==> src/rtl/risc_cache_pkg.sv <==
// rtl/risc_cache_pkg.sv - shared types, widths and defaults for the data cache
// Contents: FSM state enum, address field widths/positions, LINES/WORDS defaults,
//           and helpers that split a byte address into offset/index/tag.
package risc_cache_pkg;

    localparam int LINES_DEF  = 32;
    localparam int WORDS_DEF  = 4;

    localparam int OFFSET_W   = 2;
    localparam int INDEX_W    = 5;
    localparam int TAG_W      = 23;

    localparam int OFFSET_LSB = 2;
    localparam int INDEX_LSB  = OFFSET_LSB + OFFSET_W;
    localparam int TAG_LSB    = INDEX_LSB + INDEX_W;

    typedef enum logic [1:0] {
        IDLE   = 2'd0,
        REFILL = 2'd1,
        WRITE  = 2'd2
    } state_t;

    function automatic logic [OFFSET_W-1:0] addr_offset(input logic [31:0] a);
        return a[INDEX_LSB-1:OFFSET_LSB];
    endfunction

    function automatic logic [INDEX_W-1:0] addr_index(input logic [31:0] a);
        return a[TAG_LSB-1:INDEX_LSB];
    endfunction

    function automatic logic [TAG_W-1:0] addr_tag(input logic [31:0] a);
        return a[31:TAG_LSB];
    endfunction

endpackage

==> src/rtl/dcache_ctrl_if.sv <==
// rtl/dcache_ctrl_if.sv - pipeline and memory-side signals of the data cache
// Ports (slave = cache side):
//   in : addr, wdata, rd_en, wr_en     pipeline request, held stable while stalled
//   out: rdata, stall                  load data and pipeline freeze
//   out: mem_req, mem_we, mem_addr, mem_wdata  memory transaction
//   in : mem_rdata, mem_valid          refill beat / write acknowledge
interface dcache_ctrl_if;

    logic [31:0] addr;
    logic [31:0] wdata;
    logic        rd_en;
    logic        wr_en;
    logic [31:0] rdata;
    logic        stall;
    logic        mem_req;
    logic        mem_we;
    logic [31:0] mem_addr;
    logic [31:0] mem_wdata;
    logic [31:0] mem_rdata;
    logic        mem_valid;

    modport slave (
        input  addr, wdata, rd_en, wr_en, mem_rdata, mem_valid,
        output rdata, stall, mem_req, mem_we, mem_addr, mem_wdata
    );

    modport master (
        output addr, wdata, rd_en, wr_en, mem_rdata, mem_valid,
        input  rdata, stall, mem_req, mem_we, mem_addr, mem_wdata
    );

endinterface

==> src/rtl/dcache_array.sv <==
// rtl/dcache_array.sv - tag, valid and data storage for a direct-mapped cache
// Ports:
//   clk, rst                          clock, sync active-high reset (clears valid only)
//   rd_index, rd_tag, rd_offset       lookup address fields
//   hit, rd_word                      combinational lookup result
//   wr_word, wr_index, wr_offset, wr_data   single-word data write
//   line_set, line_clr, wr_tag        set line valid with tag / invalidate line
module dcache_array
    import risc_cache_pkg::*;
#(
    parameter int LINES = LINES_DEF,
    parameter int WORDS = WORDS_DEF
) (
    input  logic                clk,
    input  logic                rst,
    input  logic [INDEX_W-1:0]  rd_index,
    input  logic [TAG_W-1:0]    rd_tag,
    input  logic [OFFSET_W-1:0] rd_offset,
    output logic                hit,
    output logic [31:0]         rd_word,
    input  logic                wr_word,
    input  logic [INDEX_W-1:0]  wr_index,
    input  logic [OFFSET_W-1:0] wr_offset,
    input  logic [31:0]         wr_data,
    input  logic                line_set,
    input  logic                line_clr,
    input  logic [TAG_W-1:0]    wr_tag
);

    logic [TAG_W-1:0] tag_mem  [LINES];
    logic [31:0]      data_mem [LINES][WORDS];
    logic [LINES-1:0] valid;

    assign hit     = valid[rd_index] && (tag_mem[rd_index] == rd_tag);
    assign rd_word = data_mem[rd_index][rd_offset];

    // Tag and data contents survive reset; only the valid bits are cleared.
    always_ff @(posedge clk) begin
        if (wr_word) begin
            data_mem[wr_index][wr_offset] <= wr_data;
        end
        if (line_set) begin
            tag_mem[wr_index] <= wr_tag;
        end
    end

    always_ff @(posedge clk) begin
        if (rst) begin
            valid <= '0;
        end else if (line_set) begin
            valid[wr_index] <= 1'b1;
        end else if (line_clr) begin
            valid[wr_index] <= 1'b0;
        end
    end

endmodule

==> src/rtl/dcache_ctrl.sv <==
// rtl/dcache_ctrl.sv - write-through, no-write-allocate direct-mapped data cache controller
// Ports:
//   clk  rising-edge clock
//   rst  synchronous active-high reset
//   bus  dcache_ctrl_if.slave: pipeline request/response and memory bus
module dcache_ctrl
    import risc_cache_pkg::*;
#(
    parameter int LINES = LINES_DEF,
    parameter int WORDS = WORDS_DEF
) (
    input  logic          clk,
    input  logic          rst,
    dcache_ctrl_if.slave  bus
);

    state_t        state;
    state_t        next_state;
    logic [1:0]    beat_cnt;

    logic          hit;
    logic [31:0]   rd_word;
    logic          wr_word;
    logic [OFFSET_W-1:0] wr_offset;
    logic [31:0]   wr_data;
    logic          line_set;
    logic          line_clr;

    logic          unused_addr_bits;
    assign unused_addr_bits = &{1'b0, bus.addr[1:0]};

    dcache_array #(
        .LINES (LINES),
        .WORDS (WORDS)
    ) u_array (
        .clk       (clk),
        .rst       (rst),
        .rd_index  (addr_index(bus.addr)),
        .rd_tag    (addr_tag(bus.addr)),
        .rd_offset (addr_offset(bus.addr)),
        .hit       (hit),
        .rd_word   (rd_word),
        .wr_word   (wr_word),
        .wr_index  (addr_index(bus.addr)),
        .wr_offset (wr_offset),
        .wr_data   (wr_data),
        .line_set  (line_set),
        .line_clr  (line_clr),
        .wr_tag    (addr_tag(bus.addr))
    );

    always_ff @(posedge clk) begin
        if (rst) begin
            state    <= IDLE;
            beat_cnt <= 2'd0;
        end else begin
            state <= next_state;
            if (state == REFILL && bus.mem_valid) begin
                beat_cnt <= beat_cnt + 2'd1;
            end else if (state != REFILL) begin
                beat_cnt <= 2'd0;
            end
        end
    end

    // A store takes priority over a load when both are requested.
    always_comb begin
        next_state = state;
        case (state)
            IDLE: begin
                if (bus.wr_en) begin
                    next_state = WRITE;
                end else if (bus.rd_en && !hit) begin
                    next_state = REFILL;
                end
            end
            REFILL: begin
                if (bus.mem_valid && beat_cnt == 2'd3) begin
                    next_state = IDLE;
                end
            end
            WRITE: begin
                if (bus.mem_valid) begin
                    next_state = IDLE;
                end
            end
            default: next_state = IDLE;
        endcase
    end

    always_comb begin
        bus.rdata     = 32'd0;
        bus.stall     = 1'b0;
        bus.mem_req   = 1'b0;
        bus.mem_we    = 1'b0;
        bus.mem_addr  = 32'd0;
        bus.mem_wdata = 32'd0;
        wr_word       = 1'b0;
        wr_offset     = addr_offset(bus.addr);
        wr_data       = bus.wdata;
        line_set      = 1'b0;
        line_clr      = 1'b0;
        case (state)
            IDLE: begin
                if (bus.wr_en) begin
                    bus.stall = 1'b1;
                end else if (bus.rd_en) begin
                    if (hit) begin
                        bus.rdata = rd_word;
                    end else begin
                        bus.stall = 1'b1;
                    end
                end
            end
            REFILL: begin
                bus.stall    = 1'b1;
                bus.mem_req  = 1'b1;
                bus.mem_addr = {bus.addr[31:4], 4'b0};
                wr_offset    = beat_cnt;
                wr_data      = bus.mem_rdata;
                // The line stays invalid while partially filled, so an
                // abandoned refill can never produce a false hit.
                if (bus.mem_valid && !rst) begin
                    wr_word  = 1'b1;
                    line_set = (beat_cnt == 2'd3);
                    line_clr = (beat_cnt != 2'd3);
                end
            end
            WRITE: begin
                bus.stall     = !bus.mem_valid;
                bus.mem_req   = 1'b1;
                bus.mem_we    = 1'b1;
                bus.mem_addr  = {bus.addr[31:2], 2'b0};
                bus.mem_wdata = bus.wdata;
                wr_word       = bus.mem_valid && hit && !rst;
            end
            default: ;
        endcase
    end

endmodule
==> src/flat_wrapper.sv <==
// flat-port wrapper written by rule: the top's interface ports become plain ports
module dcache_ctrl_flat import risc_cache_pkg::*;
#(
    parameter int LINES = LINES_DEF,
    parameter int WORDS = WORDS_DEF
)
  (clk, rst, bus_addr, bus_wdata, bus_rd_en, bus_wr_en, bus_mem_rdata, bus_mem_valid, bus_rdata, bus_stall, bus_mem_req, bus_mem_we, bus_mem_addr, bus_mem_wdata);
  dcache_ctrl_if bus_i ();
  input  logic clk;
  input  logic rst;
  input wire logic [$bits(bus_i.addr)-1:0] bus_addr;
  input wire logic [$bits(bus_i.wdata)-1:0] bus_wdata;
  input wire logic [$bits(bus_i.rd_en)-1:0] bus_rd_en;
  input wire logic [$bits(bus_i.wr_en)-1:0] bus_wr_en;
  input wire logic [$bits(bus_i.mem_rdata)-1:0] bus_mem_rdata;
  input wire logic [$bits(bus_i.mem_valid)-1:0] bus_mem_valid;
  output wire logic [$bits(bus_i.rdata)-1:0] bus_rdata;
  output wire logic [$bits(bus_i.stall)-1:0] bus_stall;
  output wire logic [$bits(bus_i.mem_req)-1:0] bus_mem_req;
  output wire logic [$bits(bus_i.mem_we)-1:0] bus_mem_we;
  output wire logic [$bits(bus_i.mem_addr)-1:0] bus_mem_addr;
  output wire logic [$bits(bus_i.mem_wdata)-1:0] bus_mem_wdata;
  assign bus_i.addr = bus_addr;
  assign bus_i.wdata = bus_wdata;
  assign bus_i.rd_en = bus_rd_en;
  assign bus_i.wr_en = bus_wr_en;
  assign bus_i.mem_rdata = bus_mem_rdata;
  assign bus_i.mem_valid = bus_mem_valid;
  assign bus_rdata = bus_i.rdata;
  assign bus_stall = bus_i.stall;
  assign bus_mem_req = bus_i.mem_req;
  assign bus_mem_we = bus_i.mem_we;
  assign bus_mem_addr = bus_i.mem_addr;
  assign bus_mem_wdata = bus_i.mem_wdata;
  dcache_ctrl #(.LINES(LINES), .WORDS(WORDS)) u_core (.clk(clk), .rst(rst), .bus(bus_i));
endmodule
==> config.mk <==
export PLATFORM = ihp-sg13g2
export DESIGN_NAME = dcache_ctrl_flat
export DESIGN_NICKNAME = d
export VERILOG_FILES = /design/src/rtl/risc_cache_pkg.sv /design/src/rtl/dcache_ctrl_if.sv /design/src/rtl/dcache_array.sv /design/src/rtl/dcache_ctrl.sv /design/src/flat_wrapper.sv
export SDC_FILE = /design/constraint.sdc
export NUM_CORES = 2
export LEC_CHECK = 0
export ABC_AREA = 0
export BUFFER_PORTS_ARGS = -buffer_cell sg13g2_buf_2
export CORE_AREA = 25 25 1020 1221
export CTS_CLUSTER_DIAMETER = 200
export DETAILED_ROUTE_END_ITERATION = 16
export DIE_AREA = 0 0 1045 1246
export GPL_ROUTABILITY_DRIVEN = 1
export SYNTH_ARGS = -nofsm -noshare
export SYNTH_HDL_FRONTEND = slang
export SYNTH_HIERARCHICAL = 1
export SYNTH_MEMORY_MAX_BITS = 65536
export SYNTH_SLANG_ARGS = --single-unit
==> constraint.sdc <==
create_clock -name clk -period 2.6 [get_ports clk]
set_input_delay 0.13 -clock clk [delete_from_list [all_inputs] [get_ports clk]]
set_output_delay 0.13 -clock clk [all_outputs]
set_load 0.02 [all_outputs]
Word-level counts from Yosys, hierarchy flattened

Memories as Yosys holds them, arrays and structs flattened.
Cells that the tools add are included.

Input port bits: 101
Output and inout port bits: 99
Memories kept: 2
RAM bits: 4832
Register bits after elaboration: 36

Memory list:

| memory                  | words | width | rd ports | clocked after memory_dff | write ports | RTL line           | text |
|---|---|---|---|---|---|---|---|
| u_core.u_array.data_mem | 32    | 128   | 1        | 0                        | 1           | dcache_array.sv:31 | `logic [31:0] data_mem [LINES][WORDS];` |
| u_core.u_array.tag_mem  | 32    | 23    | 1        | 0                        | 1           | dcache_array.sv:30 | `logic [TAG_W-1:0] tag_mem [LINES];` |

Bitwise gates (word level): 5
Add/sub/neg operators: 1
Reductions and logical operators: 17
Multiplexer cells: 42
$lt $le $gt $ge: 5
Equal/unequal tests: 9

Operator list:

| cell                 | count |
|---|---|
| $mux W32             | 11 |
| $mux W128            | 1 |
| $bmux W32 S2         | 1 |
| $demux W32 S2        | 1 |
| $pmux W32 S2         | 1 |
| $and A32 B32 Y32     | 1 |
| $not A32 Y32         | 1 |
| $or A32 B32 Y32      | 1 |
| $eq A23 B23 Y1       | 1 |
| $mux W1              | 15 |
| $mux W2              | 7 |
| $logic_and A1 B1 Y1  | 9 |
| $ge A3 B3 Y1 const B | 2 |
| $lt A5 B6 Y1 const B | 1 |
| $ne A2 B2 Y1 const B | 3 |
| $not A2 Y3           | 2 |
| $pmux W2 S3          | 1 |
| $bmux W1 S5          | 1 |
| $demux W1 S5         | 1 |
| $ge A5 B1 Y1 const B | 1 |
| $eq A2 B2 Y1 const B | 2 |
| $reduce_bool A2 Y1   | 2 |
| $logic_not A1 Y1     | 3 |
| $lt A3 B1 Y1 const B | 1 |
| 9 further kinds      | 9 |

Logic depth before layout (Yosys ltp)

Depth after elaboration: 8
Gate-level depth with buffers: 23
Gate-level depth less buffers: 15

Modules after synthesis

Netlist, hierarchy kept.

By module, submodules not included:

| module       | instances | sequential area each (sq um) | area an instance (sq um) | cells an instance |
|---|---|---|---|---|
| dcache_array | 1         | 238281.5                     | 412114.4                 | 13824 |
| dcache_ctrl  | 1         | 196.0                        | 2249.9                   | 181 |

Worst setup path after synthesis

Ideal clock, no wire load.

Kind: input -> register
Start point: input bus_addr[6]
End point: memory u_core/u_array/data_mem[20][65] in the netlist's numbering
Library setup time: 122 ps
Arrival: 2565 ps
Cell stages on the path: 20
Path buffers: 7
Required time: 2478 ps
Path slack: -88 ps
Cell sequence: buf_16 > buf_16 > buf_16 > mux4_1 > mux4_1 > a221oi_1 > xor2_1 > nand4_1 > nor4_2 > and4_1 > a21oi_1 > nor3_1 > nor2b_1 > nand2_1 > buf_1 > buf_2 > nor2_1 > buf_2 > buf_2 > mux2_1

Word-level cells in the longest chain between the ends: 8
Elaborated cells between the ends (all ways): 10

RTL lines:

| item                                           | RTL line           | text |
|---|---|---|
| start, declared                                | flat_wrapper.sv:11 | `input wire logic [$bits(bus_i.addr)-1:0] bus_addr;` |
| $mem_v2 Z32 W23 or $bmux W1 S5 (tied branches) | n/a                |  |
| $eq A23 B23 Y1 or $mux W1 (tied branches)      | dcache_array.sv:34 | `assign hit = valid[rd_index] && (tag_mem[rd_index] == rd_tag);` |
| $logic_and A1 B1 Y1 *                          | dcache_array.sv:34 |  |
| net u_core.hit                                 | dcache_ctrl.sv:21  | `logic hit;` |
| $logic_and A1 B1 Y1 * (2 in series)            | dcache_ctrl.sv:135 | `wr_word = bus.mem_valid && hit && !rst;` |
| $pmux W1 S2 *                                  | dcache_ctrl.sv:103 | `case (state)` |
| net u_core.wr_word                             | dcache_ctrl.sv:23  | `logic wr_word;` |
| $mux W1 *                                      | dcache_array.sv:39 | `if (wr_word) begin` |
| $mux W128 (implied by the code) *              | dcache_array.sv:40 | `data_mem[wr_index][wr_offset] <= wr_data;` |
| end, declared                                  | dcache_array.sv:31 |  |

The timed path passes the listed nets; every way through them passes the cells marked *. The select of a mux whose other input is x is not followed.

Worst setup path after layout

Start point: input bus_addr[6]
End point: output bus_rdata[24]

Word-level cells in the longest chain between the ends: 8
Elaborated cells between the ends (all ways): 13

RTL lines:

| item                                         | RTL line           | text |
|---|---|---|
| $mem_v2 Z32 W128                             | n/a                |  |
| $bmux W32 S2                                 | dcache_array.sv:35 | `assign rd_word = data_mem[rd_index][rd_offset];` |
| $mux W32 (implied by the code) (2 in series) | dcache_array.sv:35 |  |
| net u_core.rd_word[24]                       | dcache_ctrl.sv:22  | `logic [31:0] rd_word;` |
| $mux W32                                     | dcache_ctrl.sv:108 | `if (hit) begin` |
| $mux W32                                     | dcache_ctrl.sv:107 | `end else if (bus.rd_en) begin` |
| $mux W32                                     | dcache_ctrl.sv:105 | `if (bus.wr_en) begin` |
| $mux W32                                     | dcache_ctrl.sv:103 |  |
| end, declared                                | flat_wrapper.sv:17 | `output wire logic [$bits(bus_i.rdata)-1:0] bus_rdata;` |

The timed path passes the listed nets, and every way through them passes these cells. The select of a mux whose other input is x is not followed.

==> flow_metrics.env <==
export IMPL_status="finished, violations left"
export IMPL_violations="fanout limit, setup timing"
export IMPL_clk_latency_ns=0.63
export IMPL_final_cells=22385
export IMPL_seq_area_frac_synth=0.576
export IMPL_netlist_instances=14005
export IMPL_wl_metal2_um=527000
export IMPL_drive_gt1_frac=0.127
export IMPL_slew_viol_final=0
export IMPL_clock_fmax_mhz=283
export IMPL_min_from="bus_mem_rdata[14]"
export IMPL_synth_top_cell_area_share=0.576
export IMPL_synth_area_mm2=0.414
export IMPL_num_rows=316
export IMPL_cts_htree_levels=7
export IMPL_tightest_slew_ns=0.705
export IMPL_crit_top_cell="buf_2"
export IMPL_startpoint="bus_addr[6]"
export IMPL_hpwl_um=735000
export IMPL_port_buffers=195
export IMPL_core_mm2=1.19
export IMPL_final_cell_mix="mux2_1 (4,993), tiehi (4,868), dfrbpq_1 (4,867), buf_1 (2,298), mux4_1 (1,474)"
export IMPL_routed_wirelength_um=958000
export IMPL_n_tap_cell=0
export IMPL_clock_path_buffers=5
export IMPL_final_period_utilization=1.36
export IMPL_total_leakage_power_nw=45700
export IMPL_layout_commonest_cell="mux2_1"
export IMPL_dieArea_mm2=1.30
export IMPL_cp_cell_sequence="buf_2, buf_2, buf_8, buf_4, buf_2, buf_2, buf_2, buf_2, buf_1, buf_1, mux4_1, mux4_1, mux4_1, mux2_1, and2_1, buf_4"
export IMPL_worstSetupEndpointType="output pin"
export IMPL_final_util=0.441
export IMPL_final_setup_skew_ns=0.0526
export IMPL_yosys_area_top_type="dfrbpq_1"
export IMPL_dominantRegCellSynth="dfrbpq_1"
export IMPL_hold_class="in -> reg"
export IMPL_worstPathRequired_ns=2.47
export IMPL_drv_cap=0
export IMPL_dp_cells=21268
export IMPL_final_nets=22435
export IMPL_crit_path_max_fanout=8
export IMPL_synthDistinctLibCells=42
export IMPL_yosys_top_cells_area="dfrbpq_1 (58%), mux2_1 (22%), mux4_1 (14%), buf_4 (1.4%), buf_8 (1.2%)"
export IMPL_p_total_mw=181
export IMPL_fin_crit_ns=3.53
export IMPL_crit_path_top_delay_cell="buf_1"
export IMPL_ys_seq_elements=4868
export IMPL_power_density_mw_per_mm2=346
export IMPL_grt_max_degree=17
export IMPL_overflow=0
export IMPL_die_x_um=1050
export IMPL_routed_via_count=136406
export IMPL_r2r_setup_slack_ns=-0.78
export IMPL_antenna_found_initial=30
export IMPL_yosysWarnings=5
export IMPL_peakVddDrop_v=0.0125
export IMPL_r2r_start="u_core/u_array/tag_mem[31][13]"
export IMPL_slew_headroom=0.719
export IMPL_drt_initial_drc_count=7285
export IMPL_start_util=0.349
export IMPL_path_buf_inv=11
export IMPL_wl_metal4_um=21700
export IMPL_crit_family="buffers and inverters"
export IMPL_setup_viol=4186
export IMPL_fill_cells=64920
export IMPL_cts_buffers=807
export IMPL_avgSynthCellArea_um2=29.6
export IMPL_crit_type="in -> out"
export IMPL_grtUsageTotal=0.0914
export IMPL_gp_congestion=0.491
export IMPL_dr_pass1_iters=6
export IMPL_max_stage_delay_ns=0.44
export IMPL_cts_root_buf="buf_16"
export IMPL_io_pins=200
export IMPL_final_hold_violation_count=0
export IMPL_ant_nets=0
export IMPL_via_per_inst=6.09
export IMPL_drv_fanout=6
export IMPL_pre_cts_ws_ns=-1.55
export IMPL_area_growth_pct=26.5
export IMPL_start_kind="input port"
export IMPL_cts_clk_slew_worst_paths_ns=0.02
export IMPL_first_global_vias=147147
export IMPL_cts_sinks=4868
export IMPL_grt_first_pass_wirelength_um=1330000
export IMPL_cts_tree="built"
export IMPL_drcViolationCount=0
export IMPL_cp_arrival_ns=3.40
export IMPL_worst_slack_ns=-0.933
export IMPL_metal3_length_um=407000
export IMPL_avgRoutedWirePerCell_um=42.8
export IMPL_dieHeight_um=1250
export IMPL_rsz0062_at_grt="true"
==> cell families after synthesis <==
group                     Yosys count  synth area share
muxes                            6469             0.354
other                               3         0.0000525
AOI/OAI and AO/OA                 271           0.00632
and+or+nand+nor                   694            0.0140
DFF                              4868             0.576
xor gates and xnor gates           21          0.000736
buffers and inverters            1679            0.0491
==> per-layer routing <==
layer   share of wire  vias to the layer above  GRT usage
Metal5         0.0029                        -   0.000932
Metal1              -                    69361          -
Metal4          0.023                       56    0.00247
Metal2           0.55                    65031      0.226
Metal3           0.42                     1958      0.143
==> layout make-up <==
type                            count  area (um^2)  share of cell area
Antenna cell                       20          109            0.000208
Clock buffer                      838        38000              0.0725
Clock inverter                      2         18.1           0.0000346
Inverter                           13         76.2            0.000145
Multi-Input combinational cell   7455       156000               0.297
Sequential cell                  4868       238000               0.455
Tie cell                         4870        35300              0.0674
Timing Repair Buffer             4319        56400               0.108
==> worst register-to-register path, stage by stage (launching register included) <==
cell and delay [ns]:
dfrbpq_2 0.18, mux4_1 0.21, mux2_1 0.13, nand2_2 0.04
nand4_1 0.11, xnor2_1 0.32, nand3_1 0.18, nor4_2 0.18
and4_2 0.26, buf_1 0.10, a21oi_2 0.06, nor3_2 0.10
buf_8 0.10, buf_1 0.09, nand3_1 0.16, buf_8 0.15
buf_1 0.10, buf_4 0.12, nor2_2 0.08, buf_8 0.15
buf_4 0.14, buf_8 0.11, mux2_1 0.18
==> metrics by stage <==
stage / hold slack, ns / cell area (um^2) / TNS [ns]
global route: 0.00360 / 524000 / -2868.65
finish: 0.279 / 524000 / -2178.28
floorplan: 0.188 / 450000 / -0.252
global placement: 0.303 / 480000 / -4802.72
CTS: 0.00351 / 521000 / -2852.25
detailed placement: 0.307 / 480000 / -4403.98
==> worst paths after layout <==
check,endpoint,depth (start not counted)
setup / recovery,bus_rdata[24],16
hold / removal,u_core/u_array/data_mem[12][110],4
setup reg to reg,u_core/u_array/data_mem[10][21],22
hold reg to reg,u_core/u_array/data_mem[11][44],1
==> synthesized netlist by cell type, types with 10 or more instances <==
| library cell | instances |
|---|---|
| o21ai_1 | 111 |
| and2_1 | 151 |
| buf_1 | 646 |
| buf_8 | 209 |
| nand2_1 | 150 |
| mux4_1 | 1474 |
| buf_2 | 374 |
| nor2_1 | 200 |
| a21oi_1 | 108 |
| mux2_1 | 4993 |
| nand3_1 | 47 |
| xor2_1 | 12 |
| a221oi_1 | 14 |
| a22oi_1 | 31 |
| nand2b_1 | 61 |
| dfrbpq_1 | 4868 |
| buf_16 | 29 |
| nor2b_1 | 16 |
| buf_4 | 408 |
| or2_1 | 21 |
| inv_1 | 10 |
==> flip-flops by register name (all words and copies together) (netlist names) <==
name                     flops
u_core/u_array/data_mem   4096
u_core/u_array/tag_mem     736
u_core/u_array/valid        32
u_core/beat_cnt              2
u_core/state                 2
==> power breakdown <==
group,switching [mW],internal (mW)
Sequential,0.191,102
Combinational,4.25,3.84
Clock,23.8,46.9
Total,28.2,153
==> timing repair <==
action                     4_1_cts  5_1_grt
hold endpoints to repair      1270       38
cloned                           0        0
setup buffers                   12      116
hold buffers                   118       13
pin swaps                       34       42
resized for setup              187      238
setup endpoints to repair     4179     4639
No activity file was read; power rests on OpenSTA's default activity.
